$ cat config.mk
export PLATFORM = asap7
export DESIGN_NAME = vga_timing
export DESIGN_NICKNAME = d
export VERILOG_FILES = /design/src/rtl/vga_timing_pkg.sv /design/src/rtl/vga_timing_mod_counter.sv /design/src/rtl/vga_timing.sv
export SDC_FILE = /design/constraint.sdc
export NUM_CORES = 1
export LEC_CHECK = 0
export ABC_CLOCK_PERIOD_IN_PS = 243
export BUFFER_PORTS_ARGS = -buffer_cell BUFx2_ASAP7_75t_R
export CAP_MARGIN = 5
export CORE_MARGIN = 1.2
export CORE_UTILIZATION = 50
export CORNER = BC
export DETAILED_ROUTE_END_ITERATION = 10
export PLACE_DENSITY = 0.75
export SLEW_MARGIN = 20
export SYNTH_ARGS = -nofsm -noshare
export SYNTH_HDL_FRONTEND = slang
export SYNTH_SLANG_ARGS = --single-unit
export TNS_END_PERCENT = 5
$ cat constraint.sdc
# times in ps, capacitances in fF
create_clock -name clk -period 243 [get_ports clk]
set_input_delay 60.75 -clock clk [delete_from_list [all_inputs] [get_ports clk]]
set_output_delay 60.75 -clock clk [all_outputs]
set_load 5 [all_outputs]
$ cat src/rtl/vga_timing_pkg.sv
// vga_timing_pkg: shared VGA 640x480@60 default timing constants, position
// type, decoded-output bundle and a window-test helper. Used by vga_timing
// and by any downstream pixel-source stage that must agree on the geometry.
package vga_timing_pkg;

  // Default clk cycles per pixel.
  localparam int CLK_DIV      = 32'd2;

  // Horizontal timing in pixels.
  localparam int H_VISIBLE    = 32'd640;
  localparam int H_FRONT      = 32'd16;
  localparam int H_SYNC       = 32'd96;
  localparam int H_BACK       = 32'd48;
  localparam int H_TOTAL      = H_VISIBLE + H_FRONT + H_SYNC + H_BACK;
  localparam int H_SYNC_START = H_VISIBLE + H_FRONT;
  localparam int H_SYNC_END   = H_SYNC_START + H_SYNC;

  // Vertical timing in lines.
  localparam int V_VISIBLE    = 32'd480;
  localparam int V_FRONT      = 32'd10;
  localparam int V_SYNC       = 32'd2;
  localparam int V_BACK       = 32'd33;
  localparam int V_TOTAL      = V_VISIBLE + V_FRONT + V_SYNC + V_BACK;
  localparam int V_SYNC_START = V_VISIBLE + V_FRONT;
  localparam int V_SYNC_END   = V_SYNC_START + V_SYNC;

  // All position arithmetic is 16 bits wide.
  typedef logic [15:0] pos_t;

  // Registered decode of the position; sync bits are active low.
  typedef struct packed {
    logic enable;
    logic hsync;
    logic vsync;
  } vga_decode_t;

  // True when lo <= pos < hi.
  function automatic logic in_window(input pos_t pos, input pos_t lo, input pos_t hi);
    return (pos >= lo) && (pos < hi);
  endfunction

endpackage

$ cat src/rtl/vga_timing_mod_counter.sv
// mod_counter: modulo-N counter with count enable.
//   clk_i     : clock, rising edge
//   reset_i   : synchronous active-high reset, loads RESET_VAL
//   en_i      : advance by one (wrapping MODULUS-1 -> 0) on this edge
//   count_o   : registered count, 0..MODULUS-1
//   wrap_o    : combinational, high when en_i is high and count is MODULUS-1
module mod_counter
  import vga_timing_pkg::*;
#(
  parameter pos_t MODULUS   = 16'd2,
  parameter pos_t RESET_VAL = 16'd0
) (
  input  logic clk_i,
  input  logic reset_i,
  input  logic en_i,
  output pos_t count_o,
  output logic wrap_o
);

  pos_t count_q;
  pos_t count_d;
  logic at_max_s;

  assign at_max_s = (count_q == (MODULUS - 16'd1));

  // Next-state count: hold, increment, or wrap to zero.
  always_comb begin
    count_d = count_q;
    if (en_i) begin
      if (at_max_s) begin
        count_d = 16'd0;
      end else begin
        count_d = count_q + 16'd1;
      end
    end else begin
      count_d = count_q;
    end
  end

  // Count register with synchronous reset load.
  always_ff @(posedge clk_i) begin
    if (reset_i) begin
      count_q <= RESET_VAL;
    end else begin
      count_q <= count_d;
    end
  end

  assign count_o = count_q;
  assign wrap_o  = en_i & at_max_s;

endmodule

$ cat src/rtl/vga_timing.sv
// vga_timing: VGA raster timing generator.
//   clk         : system clock, rising edge
//   reset       : synchronous active-high reset; parks position at the last
//                 pixel of the frame so the first tick enters (0,0)
//   pixel_tick  : one clk per pixel period (combinational from the divider)
//   column, row : current position, 0..H_TOTAL-1 / 0..V_TOTAL-1
//   enable      : position is in the visible area
//   hsync,vsync : active-low sync pulses
//   frame_start : one-clk pulse in the clk after (0,0) is loaded
module vga_timing
  import vga_timing_pkg::*;
#(
  parameter int CLK_DIV   = vga_timing_pkg::CLK_DIV,
  parameter int H_VISIBLE = vga_timing_pkg::H_VISIBLE,
  parameter int H_FRONT   = vga_timing_pkg::H_FRONT,
  parameter int H_SYNC    = vga_timing_pkg::H_SYNC,
  parameter int H_BACK    = vga_timing_pkg::H_BACK,
  parameter int V_VISIBLE = vga_timing_pkg::V_VISIBLE,
  parameter int V_FRONT   = vga_timing_pkg::V_FRONT,
  parameter int V_SYNC    = vga_timing_pkg::V_SYNC,
  parameter int V_BACK    = vga_timing_pkg::V_BACK
) (
  input  logic        clk,
  input  logic        reset,
  output logic        pixel_tick,
  output logic [15:0] column,
  output logic [15:0] row,
  output logic        enable,
  output logic        hsync,
  output logic        vsync,
  output logic        frame_start
);

  localparam pos_t DIV_P          = pos_t'(CLK_DIV);
  localparam pos_t H_VIS_P        = pos_t'(H_VISIBLE);
  localparam pos_t H_TOTAL_P      = pos_t'(H_VISIBLE + H_FRONT + H_SYNC + H_BACK);
  localparam pos_t H_SYNC_START_P = pos_t'(H_VISIBLE + H_FRONT);
  localparam pos_t H_SYNC_END_P   = pos_t'(H_VISIBLE + H_FRONT + H_SYNC);
  localparam pos_t V_VIS_P        = pos_t'(V_VISIBLE);
  localparam pos_t V_TOTAL_P      = pos_t'(V_VISIBLE + V_FRONT + V_SYNC + V_BACK);
  localparam pos_t V_SYNC_START_P = pos_t'(V_VISIBLE + V_FRONT);
  localparam pos_t V_SYNC_END_P   = pos_t'(V_VISIBLE + V_FRONT + V_SYNC);

  localparam vga_decode_t DEC_RESET = '{enable: 1'b0, hsync: 1'b1, vsync: 1'b1};

  pos_t        div_cnt_s;
  logic        div_wrap_s;
  logic        pixel_tick_s;
  pos_t        col_s;
  logic        col_wrap_s;
  pos_t        row_s;
  logic        row_wrap_s;
  pos_t        col_next_s;
  pos_t        row_next_s;
  vga_decode_t dec_d;
  vga_decode_t dec_q;
  logic        frame_start_d;
  logic        frame_start_q;

  mod_counter #(
    .MODULUS  (DIV_P),
    .RESET_VAL(16'd0)
  ) u_div (
    .clk_i  (clk),
    .reset_i(reset),
    .en_i   (1'b1),
    .count_o(div_cnt_s),
    .wrap_o (div_wrap_s)
  );

  assign pixel_tick_s = (div_cnt_s == (DIV_P - 16'd1));

  // div_wrap_s equals pixel_tick_s because the divider is always enabled.
  mod_counter #(
    .MODULUS  (H_TOTAL_P),
    .RESET_VAL(H_TOTAL_P - 16'd1)
  ) u_col (
    .clk_i  (clk),
    .reset_i(reset),
    .en_i   (div_wrap_s),
    .count_o(col_s),
    .wrap_o (col_wrap_s)
  );

  mod_counter #(
    .MODULUS  (V_TOTAL_P),
    .RESET_VAL(V_TOTAL_P - 16'd1)
  ) u_row (
    .clk_i  (clk),
    .reset_i(reset),
    .en_i   (col_wrap_s),
    .count_o(row_s),
    .wrap_o (row_wrap_s)
  );

  // Position after the next tick, decoded so outputs line up with row/column.
  always_comb begin
    col_next_s = col_s + 16'd1;
    row_next_s = row_s;
    if (col_wrap_s) begin
      col_next_s = 16'd0;
      if (row_wrap_s) begin
        row_next_s = 16'd0;
      end else begin
        row_next_s = row_s + 16'd1;
      end
    end else begin
      col_next_s = col_s + 16'd1;
      row_next_s = row_s;
    end
    dec_d.enable  = (col_next_s < H_VIS_P) && (row_next_s < V_VIS_P);
    dec_d.hsync   = ~in_window(col_next_s, H_SYNC_START_P, H_SYNC_END_P);
    dec_d.vsync   = ~in_window(row_next_s, V_SYNC_START_P, V_SYNC_END_P);
    // Row wraps only when leaving the last pixel of the frame, i.e. entering (0,0).
    frame_start_d = row_wrap_s;
  end

  // Decoded outputs: load on pixel ticks, hold otherwise; frame_start pulses.
  always_ff @(posedge clk) begin
    if (reset) begin
      dec_q         <= DEC_RESET;
      frame_start_q <= 1'b0;
    end else begin
      frame_start_q <= frame_start_d;
      if (pixel_tick_s) begin
        dec_q <= dec_d;
      end else begin
        dec_q <= dec_q;
      end
    end
  end

  assign pixel_tick  = pixel_tick_s;
  assign column      = col_s;
  assign row         = row_s;
  assign enable      = dec_q.enable;
  assign hsync       = dec_q.hsync;
  assign vsync       = dec_q.vsync;
  assign frame_start = frame_start_q;

endmodule

## After elaboration in Yosys (flattened, before gate mapping)

Cells that the tools add are included.
Widths: inputs -> output; s select.

- Reductions and logical operators: 4
- Order comparisons: 6
- Bitwise operators: 4
- Muxes and demuxes: 5
- Add/subtract/negate cells: 3
- Eq/ne operators: 3

Operator list:

| cell | count |
|---|---|
| $mux 16 | 5 |
| $add 16x1->16 const B | 3 |
| $eq 16x10->1 const B | 2 |
| $lt 16x10->1 const B | 2 |
| $lt 16x9->1 const B | 2 |
| $eq 16x1->1 const B | 1 |
| $ge 16x10->1 const B | 1 |
| $ge 16x9->1 const B | 1 |
| $logic_and 1x1->1 | 3 |
| $and 1x1->1 | 2 |
| $not 1->1 | 2 |
| $reduce_or 2->1 | 1 |

- Word-level logic and storage cells: 32
- Bits in registers: 52

## Longest topological paths before layout

- Depth in word-level cells: 8
- Mapped depth: 9
- Mapped depth without buffers: 8

## Cells and area by module

A second synthesis with hierarchy kept.

- Cell total of the unflattened synthesis: 420
- Area, all modules: 50.170 µm²

By module, submodules not included:

| module | cells each | seq. area each (µm²) | area each (µm²) | instances |
|---|---|---|---|---|
| mod_counter (u_row) | 114 | 4.666 | 13.720 | 1 |
| mod_counter (u_col) | 110 | 4.666 | 13.166 | 1 |
| mod_counter (u_div) | 103 | 4.666 | 13.035 | 1 |
| vga_timing | 93 | 1.166 | 10.250 | 1 |

## Worst setup path before layout

Ideal clock, no wire load.

- Kind: register to register
- Start point: register u_div.count_q[0], in the netlist u_div.count_o[0]
- End point: register u_div.count_q[15], in the netlist u_div.count_o[15]
- Slack: -30.5 ps
- Arrival: 258.4 ps
- Path buffers: 0
- Required time: 228.0 ps
- Stages on the path, launching flop included: 8
- Clock period less this slack: 273.5 ps
- Path through: DFFHQNx1 > OR5x1 > OR4x2 > OR3x2 > OR4x2 > OR3x2 > XOR2x2 > AND2x2

- Cells in the longest elaborated chain, start to end: 2
- Elaborated cells between the ends (all ways): 3

Ends and longest elaborated chain:

| element | RTL line | source |
|---|---|---|
| start: declaration | vga_timing_mod_counter.sv:20 | `pos_t count_q;` |
| start signal: assignment | vga_timing_mod_counter.sv:45 | `count_q <= count_d;` |
| branches (longest 2 deep; another with $add 16x1->16) | - |  |

Several ways; the timed one is not identified.
A chain may end at the register's enable or synchronous reset.

## Worst setup path after layout

- Start point: register u_div.count_q[4], in the netlist u_div.count_o[4]
- End point: register u_div.count_q[15], in the netlist u_div.count_o[15]

Same word-level chain as after synthesis.

==> flow_metrics.env <==
export IMPL_clock_sinks=52
export IMPL_cts_tree="built"
export IMPL_post_route_min_period_ps=249.4
export IMPL_r2r_start="u_div.count_o[4]$_SDFF_PP0_"
export IMPL_crit_type="flip-flop to flip-flop"
export IMPL_violations="negative setup slack"
export IMPL_synth_fp_nets=302
export IMPL_grt_max_degree=18
export IMPL_max_freq_ghz=4.009
export IMPL_fin_tns_setup_ps=-9.208
export IMPL_p_leak_nw=34.89
export IMPL_antenna_diode_count=0
export IMPL_gp_congestion=0.5846
export IMPL_grt_use_total_pct=7.299
export IMPL_num_rows=31
export IMPL_clockBufferDepth=2
export IMPL_drive_above_1_share_pct=42.19
export IMPL_worst_slew_pin_slew_ps=59.87
export IMPL_cts_hold_buf=0
export IMPL_hold_path_class="primary input to flip-flop"
export IMPL_crit_required_ps=280
export IMPL_synthFlopType="DFFHQNx1"
export IMPL_grt_pass1_vias=2757
export IMPL_initial_core_util_pct=52.57
export IMPL_n_fill_cell=407
export IMPL_m4_length_um=53
export IMPL_grt_pass1_wl_um=1200
export IMPL_finalHoldViolCount=0
export IMPL_core_area_um2=72.77
export IMPL_clkLatencyLatePin_ps=43
export IMPL_ys_ff_latch=52
export IMPL_fp_dieW_um=11.15
export IMPL_drtIter0Drc=81
export IMPL_m2Wirelength_um=296
export IMPL_area_growth_pct=24.01
export IMPL_cts_root_buf="BUFx2"
export IMPL_final_common_cell="DFFHQNx1"
export IMPL_clk_pin_slew_ps=33
export IMPL_pin_count=39
export IMPL_fin_skew_ps=4.606
export IMPL_grt_overflow=0
export IMPL_die_y_um=11.15
export IMPL_maxCapViolCount=0
export IMPL_end_kind="flip-flop"
export IMPL_min_from="reset"
export IMPL_synthTopCellsByArea="DFFHQNx1 (40%), XNOR2x2 (6.3%), AND3x1 (6.2%), INVx1 (4.6%), NAND2x1 (4.3%)"
export IMPL_worstSetupStartpointType="flip-flop"
export IMPL_status="finished, violations left"
export IMPL_ys_types=34
export IMPL_synth_avg_cell_area_um2=0.1275
export IMPL_place_ws_ps=5.093
export IMPL_yosysWarnings=1
export IMPL_dr_pass1_iters=4
export IMPL_num_nets_final=385
export IMPL_ys_async_sr_fraction_pct=0
export IMPL_power_mw=0.8454
export IMPL_ys_seq_area_share_pct=39.63
export IMPL_startpoint="u_div.count_o[4]$_SDFF_PP0_"
export IMPL_synth_area_um2=38.26
export IMPL_powerDensity_mw_per_mm2=17820
export IMPL_routed_via_count=2920
export IMPL_postRouteAntennaNets=0
export IMPL_drc=0
export IMPL_drt_wirelength_per_cell_um=1.617
export IMPL_htree_levels=2
export IMPL_synth_top_cell_area_share_pct=39.63
export IMPL_placed_cell_area_um2=46.07
export IMPL_dp_hpwl_um=557.4
export IMPL_syn_instance_count=300
export IMPL_finalWorstSetupSlack_ps=-6.428
export IMPL_worstPathArrival_ps=286
export IMPL_setup_viol=3
export IMPL_avgViaCountPerCell=6.547
export IMPL_multi_input_area_um2=20.75
export IMPL_timing_final_crit_share_pct=102.6
export IMPL_stdcell_area_um2=47.44
export IMPL_yosysTopAreaCell="DFFHQNx1"
export IMPL_seqCellArea_um2=15.18
export IMPL_drt_wl_total_um=721
export IMPL_io_buffers=38
export IMPL_cts_buffers=5
export IMPL_slew_violations=0
export IMPL_vdd_drop_max_uv=4516
export IMPL_grt_setup_unrepaired="true"
export IMPL_dieArea_um2=124.3
export IMPL_relSlewSlack_pct=81.29
export IMPL_layout_common_cells="DFFHQNx1 (51), BUFx3 (49), BUFx2 (44), INVx1 (40), AND3x1 (27)"
export IMPL_cp_max_fo=2
export IMPL_route_m3_wl_um=353
-- worst paths after layout --
kind	end	slack, ps	cells after the start
max reg2reg	u_div.count_o[15]$_SDFF_PP0_	-6	8
min	u_row.count_o[4]$_SDFFE_PP0P_	33	2
min reg2reg	hsync$_SDFFE_PP1P_	38	1
max	u_div.count_o[15]$_SDFF_PP0_	-6	8
-- report_power, final --
group | switching, mW | internal, mW | total [mW]
registers | 0.0173 | 0.358 | 0.376
clock network | 0.100 | 0.0484 | 0.149
logic | 0.170 | 0.152 | 0.321
-- cell type report --
cell class,count,area share (%)
Inverter,41,3.811
Sequential cell,52,31.99
Tap cell,62,3.811
Multi-Input combinational cell,195,43.73
Timing Repair Buffer,88,15.33
Clock buffer,8,1.321
-- synthesized netlist by cell type, drive strengths merged (8+ instances only) --
cell / number
DFFHQN: 52
INV: 41
AND3: 27
NAND2: 20
OR3: 18
AND2: 17
XNOR2: 16
AO21: 14
BUF: 12
AND4: 11
NOR2: 11
OR4: 11
OR2: 8
-- worst max-delay path, cell delays in order, from the launching register on --
cell	delay, ps
DFFHQNx1	44
BUFx3	17
OR5x1	35
OR4x2	31
OR3x2	25
OR4x2	29
OR3x2	25
XOR2x2	24
AND2x2	14
-- sequential cells by signal, summed over array words and instances (netlist names) --
name           count
frame_start        1
vsync              1
u_row.count_o     16
u_col.count_o     16
enable             1
u_div.count_o     16
hsync              1
-- routing by layer --
metal  track usage [%]  share of wire, %  vias up
M7                   0                 0        -
M6                   0                 0        0
M5               1.749               2.4        0
M4               2.274               7.4       22
M3               14.81                49      129
M2               16.45                41     1576
M1                   -                 -     1193
-- per-stage QoR --
stage                     instances  util, %  hold WS, ps
final                           446    65.20        33.01
after global routing            446    65.20        32.34
after CTS                       446    65.20        32.61
after detailed placement        435    63.31        36.41
after global placement          435    63.31        36.14
after floorplan                 300        -        34.31
-- cell families after synthesis --
kind of cell	Yosys count	synth area share [%]
DFF	52	39.63
and+or+nand+nor	135	33.65
AOI/OAI and AO/OA	41	11.66
xor gates and xnor gates	19	8.003
buffers and inverters	53	7.050
-- what timing repair did --
action / 4_1_cts / 5_1_grt
gates resized for setup: 7 / 0
pin swaps: 2 / 1
gates cloned: 0 / 0
setup buffers: 3 / 0
endpoints found under the setup margin: 1 / 3
Note: power is estimated with default switching activity, not from simulation.
